$ cat src/rtl/arith_pkg.sv
// Shared definitions for the serial arithmetic cells: FSM state encoding
// and the counter-width helper.
package arith_pkg;

    typedef enum logic [1:0] {
        IDLE  = 2'd0,
        SHIFT = 2'd1,
        DONE  = 2'd2
    } state_t;

    // Counter must hold 0..width, so it needs clog2(width+1) bits.
    function automatic int cnt_width(input int width);
        return $clog2(width + 1);
    endfunction

endpackage

$ cat src/rtl/full_subtractor.sv
// One-bit full subtractor: d = ai - bi - bin, bout set on underflow.
module full_subtractor (
    input  logic ai,
    input  logic bi,
    input  logic bin,
    output logic d,
    output logic bout
);

    assign d    = ai ^ bi ^ bin;
    assign bout = (~ai & bi) | (~(ai ^ bi) & bin);

endmodule

$ cat src/rtl/serial_subtractor.sv
// Bit-serial unsigned subtractor: diff = a - b, one bit per clock LSB first,
// start/done handshake with the result held until the next operation.
module serial_subtractor
    import arith_pkg::*;
#(
    parameter int WIDTH = 8
) (
    input  logic             clk,
    input  logic             rst,
    input  logic             start,
    input  logic [WIDTH-1:0] a,
    input  logic [WIDTH-1:0] b,
    output logic             busy,
    output logic             done,
    output logic [WIDTH-1:0] diff,
    output logic             borrow_out
);

    localparam int CW = cnt_width(WIDTH);

    state_t           state;
    state_t           state_next;
    logic [WIDTH-1:0] a_sh;
    logic [WIDTH-1:0] b_sh;
    logic [WIDTH-1:0] dsh;
    logic             borrow;
    logic [CW-1:0]    cnt;
    logic             d;
    logic             bout;
    logic             last;
    logic             load;

    full_subtractor u_fs (
        .ai  (a_sh[0]),
        .bi  (b_sh[0]),
        .bin (borrow),
        .d   (d),
        .bout(bout)
    );

    assign last = (cnt == CW'(WIDTH - 1));
    // A start is taken whenever no shift is in flight, including the DONE cycle.
    assign load = start && (state != SHIFT);

    always_ff @(posedge clk or posedge rst) begin
        if (rst) state <= IDLE;
        else     state <= state_next;
    end

    always_comb begin
        state_next = state;
        case (state)
            IDLE:    if (start) state_next = SHIFT;
            SHIFT:   if (last)  state_next = DONE;
            DONE:    state_next = start ? SHIFT : IDLE;
            default: state_next = IDLE;
        endcase
    end

    always_comb begin
        busy = (state == SHIFT);
        done = (state == DONE);
    end

    always_ff @(posedge clk or posedge rst) begin
        if (rst) begin
            a_sh       <= '0;
            b_sh       <= '0;
            dsh        <= '0;
            borrow     <= 1'b0;
            cnt        <= '0;
            diff       <= '0;
            borrow_out <= 1'b0;
        end else if (load) begin
            a_sh   <= a;
            b_sh   <= b;
            dsh    <= '0;
            borrow <= 1'b0;
            cnt    <= '0;
        end else if (state == SHIFT) begin
            a_sh   <= a_sh >> 1;
            b_sh   <= b_sh >> 1;
            dsh    <= {d, dsh[WIDTH-1:1]};
            borrow <= bout;
            cnt    <= cnt + 1'b1;
            // Publish on the DONE-entry edge, folding in the final bit directly.
            if (last) begin
                diff       <= {d, dsh[WIDTH-1:1]};
                borrow_out <= bout;
            end
        end
    end

endmodule
$ cat config.mk
export PLATFORM = asap7
export DESIGN_NAME = serial_subtractor
export DESIGN_NICKNAME = d
export VERILOG_FILES = /design/src/rtl/arith_pkg.sv /design/src/rtl/full_subtractor.sv /design/src/rtl/serial_subtractor.sv
export SDC_FILE = /design/constraint.sdc
export NUM_CORES = 1
export LEC_CHECK = 0
export ABC_AREA = 1
export BUFFER_PORTS_ARGS = -buffer_cell BUFx2_ASAP7_75t_R
export CAP_MARGIN = 20
export CORE_ASPECT_RATIO = 1.5
export CORE_MARGIN = 1
export CORE_UTILIZATION = 50
export CORNER = WC
export CTS_BUF_LIST = BUFx4_ASAP7_75t_R
export DETAILED_ROUTE_END_ITERATION = 8
export PLACE_DENSITY = 0.71
export RECOVER_POWER = 25
export SLEW_MARGIN = 30
export SYNTH_ARGS = -nofsm -noshare
export SYNTH_HDL_FRONTEND = slang
export SYNTH_SLANG_ARGS = --single-unit
$ cat constraint.sdc
# times in ps, capacitances in fF
create_clock -name clk -period 334 [get_ports clk]
set_input_delay 16.7 -clock clk [delete_from_list [all_inputs] [get_ports clk]]
set_output_delay 16.7 -clock clk [all_outputs]
set_load 0.5 [all_outputs]
======== After elaboration in Yosys (flattened, before gate mapping) ========
Index checks and enable logic that the tools add are counted.
storage, ports and cells
  register bits ........................... 40
  output and inout port bits .............. 11
  bits of input ports ..................... 19
  word-level logic and storage cells ...... 42
operators by class
  muxes and demuxes ....................... 14
  reduce and logical (&&, ||, !) cells .... 5
  $add $sub $neg .......................... 1
  bitwise logic cells ..................... 8
  equal/unequal tests ..................... 6
operators with widths
  kind                                                                    number
  8-bit two-way mux                                                       6
  4-bit two-way mux                                                       2
  2-bit case mux with 3 select lines                                      1
  4-bit by 1-bit adder with 4-bit output (second input constant)          1
  4-bit by 3-bit equality test with 1-bit output (second input constant)  1
  2-bit two-way mux                                                       2
  2-bit by 1-bit != test with 1-bit output (second input constant)        2
  1-bit two-way mux                                                       3
  1-bit NOT                                                               3
  3-bit AND reduction                                                     1
  1-bit bitwise AND                                                       2
  2-bit by 1-bit equality test with 1-bit output (second input constant)  1
  2-bit equality test (second input constant)                             1
  2-bit logical NOT                                                       1
  2-bit != test (second input constant)                                   1
  2-bit AND reduction                                                     1
  2-bit nonzero test                                                      1
  1-bit XOR                                                               2
  1-bit logical AND                                                       1
  1-bit OR                                                                1

======== Longest topological paths before layout ========
Gate-level depths: netlist (run 1).
  word-level depth ........................ 6
  depth in mapped cells ................... 6
  mapped depth without buffers ............ 5

======== Cells and area by module ========
Synthesis (run 1) repeated with hierarchy kept, for this count alone.
second synthesis, totals
  cell total of the unflattened synthesis .. 211
  area total of the unflattened synthesis .. 30.764 um^2
by module, submodules not included
  module             times used  area an instance (um^2)  sequential area each (um^2)  cells an instance
  serial_subtractor  1           30.414                   14.784                       208
  full_subtractor    1           0.350                    0.000                        3

======== Worst setup path before layout (run 1) ========
Ideal clock, no wire load.
  path type ............................... register to register
  start point ............................. reg state[1]
  end point ............................... reg borrow_out
  setup time .............................. 37.1 ps
  period minus slack after synthesis ...... 336.7 ps
  arrival time ............................ 299.6 ps
  path buffers ............................ 1
  cell stages (with the launch flop) ...... 7
  data required time ...................... 296.9 ps
  path slack .............................. -2.7 ps
  cell sequence ........................... DFFASRHQNx1 -> INVx2 -> NOR2x2 -> INVx1 -> BUFx3 -> OAI21x1 -> NAND2x1
between the ends
  word-level cells in the longest chain between the ends .. 4
  elaborated cells on any way between the ends .. 5
  classes of those cells .................. eq/ne: 2; bitwise: 1; reduce/logical: 2
RTL lines
  what                                      RTL line                 RTL
  start: declaration                        serial_subtractor.sv:21  state_t state;
  start signal: assignment                  serial_subtractor.sv:47  else state <= state_next;
  2-bit by 1-bit != test with 1-bit output  serial_subtractor.sv:43  assign load = start && (state != SHIFT);
  1-bit logical AND                         serial_subtractor.sv:43
  1-bit NOT (no source line)                n/a
  3-bit AND reduction (no source line) *    n/a
  end signal: assignment                    serial_subtractor.sv:89  borrow_out <= bout;
  end: declaration                          serial_subtractor.sv:16  output logic borrow_out
Mark *: on every way between the ends. The rest lies on a longest branch, timed or not.
A chain may end at the register's enable or synchronous reset.

======== Worst setup path after layout (run 1) ========
  start point ............................. reg state[1]
  end point ............................... out busy
between the ends
  word-level cells in the longest chain between the ends .. 1
RTL lines
  what                                            RTL line                 RTL
  2-bit by 1-bit equality test with 1-bit output  serial_subtractor.sv:61  busy = (state == SHIFT);
  end: declaration                                serial_subtractor.sv:13  output logic busy,
Every way passes these cells.

==> impl_metrics.toml, run 1 <==
[run_status]
run_status = "finished with violations"
violations = "slew limit"

[cells_and_area]
num-fill-cells = 345
area_growth_pct = 34.7
multiInputGateArea_um2 = 13.1
final_area_um2 = 41.5
mostFrequentLayoutCells = "BUFx2 (73), NAND2x1 (54), INVx1 (43)"
layout_commonest_cell = "BUFx2"
antenna_cells = 0
num-nets-final = 352
register_area_um2 = 14.8
fin_util_pct = 68.8
drive_above_1_share_pct = 33.0

[worst_setup_path]
r2r_end = "b_sh[0]"
path_max_fanout = 7
crit_path_max_incr_delay_ps = 104
path_cells = "INVx2 -> NOR2x2 -> BUFx12f -> BUFx6f"
critPathTopFamily = "flip-flops"
reg2reg_from = "state[1]"
worst_setup_path_end_kind = "output pin"
critPathBufInv = 3
r2r_slack_ps = 13
cp.arrival_ps = 306
setup.worst_path.start_class = "flop"
crit_type = "flop to output pin"
required_ps = 317
cpMaxStageDelayCell = "DFFASRHQNx1"
r2r_cells = 6

[drt]
routed_via_density = 5.13
wl_per_cell_um = 1.23
ant_nets = 0
drc = 0
drt_pre_antenna_iters = 3
drt_iter0_markers = 39
via_count = 2069
routed_wl_um = 497

[die]
core_area_um2 = 60.2
die_x_um = 8.41
die_h_um = 11.6
ios = 30
die-area_um2 = 97.6
start_util_pct = 51.1
rows = 35

[global_routing]
grt_util_m4_pct = 2.48
grt_util_m3_pct = 15.8
busiest_layer = "M3"
grt_max_degree = 40
grt.m2_usage_pct = 13.1
grt_overflow_total = 0
grt_pass1_wl_um = 872
grt_util_all_layers_pct = 7.04
grt_pass1_vias = 2089

[worst_hold_path]
min_path_type = "input port to flop"
holdPathStages = 5
hold_end = "a_sh[7]"
min_from = "a[7]"

[logic_synthesis]
yosys.area.top_type_share_pct = 48.0
synthTopCellsByArea = "DFFASRHQNx1 (48%), NAND2x1 (15%), NAND3x1 (12%), INVx1 (6.3%), AO22x2 (4.3%)"
synth_comb_area_leader = "simple AND/OR/NAND/NOR gates"
synth_compound_area_share_pct = 10.8
yosys.area_share.adder_pct = 0.663
yosysSeqAreaShare_pct = 48.0
yosys.area.top_type = "DFFASRHQNx1"
netlist_area_um2 = 30.8
ys_warn_count = 1
synth.distinct_cells = 22
ys_ff_latch = 39
syn_inst = 209
syn_avg_cell_area_um2 = 0.147
yosys.area_share.simple_pct = 30.6
yosys.area_share.xor_xnor_pct = 0.521

[timing]
hold_viol_final = 0
slew_headroom_pct = -57.7
setup_viol = 0
hold_ws_ps = 10.2
timing.fmax_ghz = 3.10
finalClockSkew_ps = 5.38
period_minus_slack_ps = 323
fin_tns_setup_ps = 0
period_share_pct = 96.7
finalMaxSlewViolations = 40
tightest_slew_ps = 505
rsz0062_at_grt = "false"

[placed_design]
dp.final_hpwl_um = 341
gp_congestion = 0.517
port_buffers = 29
post_dp_cell_area_um2 = 37.0

[clock_tree]
cts_tree = "done"
clk_latency_ps = 80
root_buffer = "BUFx4"
clock-sinks = 39
cts.clk_slew.worst_paths_ps = 35
cts_buffers = 5
clk_path_buf_depth = 2
h-tree-depth = 2

[pwr]
max-vdd-ir-drop_mv = 3.14
power_density_nw_per_um2 = 12200
p_leak_uw = 0.369

[job]
drv_cap = 0
==> worst max path at each step <==
| stage | from | end | slack, ps | depth (start not counted) |
|---|---|---|---|---|
| 2_1_floorplan | state[1] | borrow_out | 0.04 | 6 |
| 3_3_place_gp | state[1] | a_sh[7] | 6 | 5 |
| 3_5_place_dp | state[1] | b_sh[7] | 3 | 5 |
| 4_1_cts | state[1] | busy | -4 | 4 |
| 5_1_grt | state[1] | busy | 0.5 | 4 |
| 6_report | state[1] | busy | 11 | 4 |
==> what timing repair did <==
item | 4_1_cts | 5_1_grt
endpoints found under the setup margin | 2 | 17
hold buffers | 35 | 0
gates cloned | 0 | 0
setup buffers | 1 | 12
pin swaps | 0 | 1
gates resized for setup | 8 | 0
endpoints found under the hold margin | 56 | 0
==> cells by family (layout without fill, tap and decap cells) <==
family | after synthesis | after routing
simple gates | 87 | 87
xor+xnor | 1 | 1
compound gates | 26 | 26
fa+ha+maj | 1 | 1
flops | 39 | 39
other cells | 1 | 39
buf+inv | 54 | 140
==> worst register-to-register path: cells and delay by family, from the launching register on <==
family	cells	stage delay, ps
flops	1	98
simple gates	3	88
buf+inv	3	105
==> per-stage QoR <==
| step | total power (uW) | worst slack (ps) | cells |
|---|---|---|---|
| 6_report | 507 | 11.0 | 403 |
| 5_1_grt | 530 | 0.452 | 403 |
| 4_1_cts | 496 | -4.28 | 392 |
| 3_5_place_dp | 423 | 2.58 | 349 |
| 3_3_place_gp | 421 | 6.17 | 349 |
| 2_1_floorplan | 384 | 0.0356 | 247 |
==> power by group <==
part	switching, uW	internal, uW	total, uW
combinational	147	121	268
sequential	18.6	161	180
clock	35.3	23.4	58.7
total	201	306	507
==> sequential cells by signal, summed over array words and instances (netlist names) <==
name,count
dsh,7
a_sh,8
diff,8
borrow_out,1
state,2
cnt,4
borrow,1
b_sh,8
==> routing by layer <==
layer	wire [um]	vias to the layer above
M4	31	18
M3	281	78
M7	0	-
M5	19	0
M1	-	840
M2	165	1133
M6	0	0
==> Yosys cell counts <==
| cell type | count |
|---|---|
| TIEHIx1 | 1 |
| XOR2x2 | 1 |
| OAI21x1 | 10 |
| BUFx6f | 2 |
| NAND3x1 | 23 |
| BUFx3 | 4 |
| DFFASRHQNx1 | 39 |
| INVx1 | 44 |
| AO22x2 | 9 |
| FAx1 | 1 |
| OR3x1 | 2 |
| INVx3 | 1 |
| NOR2x2 | 2 |
| NOR2x1 | 5 |
| INVx2 | 1 |
| OAI22x1 | 3 |
| NAND2x1 | 54 |
| BUFx2 | 2 |
| AND3x1 | 1 |
| OA21x2 | 1 |
| AOI21x1 | 2 |
| AO21x1 | 1 |
==> layout make-up <==
cell class / count / share of cell area, %
Timing Repair Buffer: 86 / 17.0
Clock inverter: 3 / 0.457
Tie cell: 39 / 4.12
Inverter: 46 / 4.99
Tap cell: 70 / 4.92
Clock buffer: 5 / 1.23
Multi-Input combinational cell: 115 / 31.6
Sequential cell: 39 / 35.7
Note: power is estimated with default switching activity, not from simulation.
==> run 2, diff against run 1 <==
--- a/config.mk
+++ b/config.mk
@@ -10,11 +10,11 @@
 export CAP_MARGIN = 20
 export CORE_ASPECT_RATIO = 1.5
 export CORE_MARGIN = 1
-export CORE_UTILIZATION = 50
+export CORE_UTILIZATION = 45
 export CORNER = WC
 export CTS_BUF_LIST = BUFx4_ASAP7_75t_R
 export DETAILED_ROUTE_END_ITERATION = 8
-export PLACE_DENSITY = 0.71
+export PLACE_DENSITY = 0.65
 export RECOVER_POWER = 25
 export SLEW_MARGIN = 30
 export SYNTH_ARGS = -nofsm -noshare
==> impl_metrics.toml, run 2 (synthesis gave the netlist of run 1 again) <==
[cells_and_area]
area_growth_pct = 35.3
layout_commonest_cell = "BUFx2"
num-nets-final = 353
antenna_cells = 0
final_area_um2 = 41.6
mostFrequentLayoutCells = "BUFx2 (74), NAND2x1 (54), INVx1 (43)"
top_regs = "a_sh: 8 flops, b_sh: 8 flops, diff: 8 flops"
drive_above_1_share_pct = 33.2

[clock_tree]
clk_latency_ps = 81
cts.clk_slew.worst_paths_ps = 34
clk_path_buf_depth = 2
root_buffer = "BUFx4"
cts_tree = "done"
h-tree-depth = 2
clock-sinks = 39
cts_buffers = 5

[die]
die_x_um = 8.75
core_area_um2 = 66.9
die-area_um2 = 106
rows = 37
die_h_um = 12.1
start_util_pct = 46.0
ios = 30

[worst_setup_path]
cp.arrival_ps = 381
worst_setup_path_end_kind = "flop"
path_max_fanout = 12
path_cells = "INVx2 -> NOR2x2 -> BUFx6f -> NOR2x2 -> BUFx6f -> NAND2x1 -> NAND3x1"
required_ps = 386
crit_type = "flop to flop"
critPathTopFamily = "flip-flops"
setup.worst_path.start_class = "flop"
cpMaxStageDelayCell = "DFFASRHQNx1"
critPathBufInv = 3
crit_path_max_incr_delay_ps = 102

[global_routing]
grt_pass1_wl_um = 894
grt_max_degree = 40
grt_overflow_total = 0
grt_util_all_layers_pct = 6.59
grt_pass1_vias = 2185

[drt]
via_count = 2103
wl_m3_um = 291
drt_pre_antenna_iters = 3
routed_via_density = 5.15
ant_nets = 0
drt_iter0_markers = 15
wl_per_cell_um = 1.30
wl_m2_um = 181
top_layer_used = "M5"
routed_wl_um = 531
drc = 0
m4_length_um = 36

[pwr]
combPwrFrac_pct = 53.5
max-vdd-ir-drop_mv = 3.33
p_leak_uw = 0.367
power_density_nw_per_um2 = 12400
switching_share_pct = 39.3
p_int_uw = 313
sequentialPowerShare_pct = 34.5
clockPowerShare_pct = 12.0
p_sw_uw = 203

[timing]
hold_viol_final = 0
hold_ws_ps = 2.97
rsz0062_at_grt = "true"
tightest_slew_ps = 511
period_share_pct = 98.4
finalMaxSlewViolations = 40
finalClockSkew_ps = 5.16
slew_headroom_pct = -59.6
timing.fmax_ghz = 3.04
setup_viol = 0
period_minus_slack_ps = 329

[placed_design]
port_buffers = 29
gp_congestion = 0.512
post_dp_cell_area_um2 = 37.1
dp.final_hpwl_um = 346

[job]
drv_cap = 0

[run_status]
run_status = "finished with violations"
violations = "slew limit"

[worst_hold_path]
min_path_type = "input port to flop"
[run 2: cell count changes in the layout (fill, tap and decap cells not counted), sizes merged]
cell	before	now
BUF	91	93
INV	49	48
[run 2: layout make-up]
cell class | count | area [um^2]
Fill cell | 381 | 25.3
Clock inverter | 2 | 0.117
Multi-Input combinational cell | 115 | 13.1
Inverter | 46 | 2.08
Clock buffer | 6 | 0.612
Tie cell | 39 | 1.71
Timing Repair Buffer | 87 | 7.07
Tap cell | 74 | 2.16
Sequential cell | 39 | 14.8
[run 2: power by group through the flow]
stage	Clock [uW]	Combinational, uW	Sequential [uW]
floorplan	0	202	182
detailed placement	0	245	181
global placement	0	244	181
CTS	62.6	267	178
finish	61.9	276	178
global route	66.8	292	181
[run 2: path summary, 6_finish.rpt]
check | from | end | slack, ps | depth (start not counted)
worst min register to register | a_sh[7] | a_sh[7] | 81 | 1
min in group asynchronous | rst | diff[3] | 104 | 3
worst max register to register | state[1] | b_sh[1] | 5 | 7
worst min-delay path | start | state[0] | 3 | 4
worst max-delay path | state[1] | b_sh[1] | 5 | 7
max in group asynchronous | rst | borrow_out | 148 | 3
[run 2: timing repair]
item / in CTS / in global routing
gates resized for setup: 3 / 5
cloned: 1 / 1
hold buffers: 34 / 0
setup buffers: 5 / 5
pin swaps: 0 / 2
endpoints found under the setup margin: 1 / 20
endpoints found under the hold margin: 56 / 0
[run 2: stage by stage]
step | power (uW) | cells | setup TNS [ps] | utilization, % | setup WS (ps)
6_report | 515 | 408 | 0 | 62.2 | 5.30
3_3_place_gp | 425 | 354 | 0 | 55.5 | 6.25
4_1_cts | 507 | 402 | -0.256 | 61.3 | -0.256
2_1_floorplan | 384 | 247 | 0 | - | 0.0356
5_1_grt | 540 | 408 | -37.1 | 62.2 | -7.62
3_5_place_dp | 426 | 354 | -0.0827 | 55.5 | -0.0827
[run 2: routing by layer]
layer | global-route usage (%) | up-vias
M1 | - | 842
M2 | 11.8 | 1161
M3 | 15.0 | 78
M4 | 2.40 | 22
M5 | 2.80 | 0
M6 | 0 | 0
M7 | 0 | -
[run 2: worst register-to-register path, delay by kind of cell (launching register included)]
| family | cells | stage delay, ps |
|---|---|---|
| buf+inv | 3 | 101 |
| flops | 1 | 102 |
| simple gates | 4 | 97 |
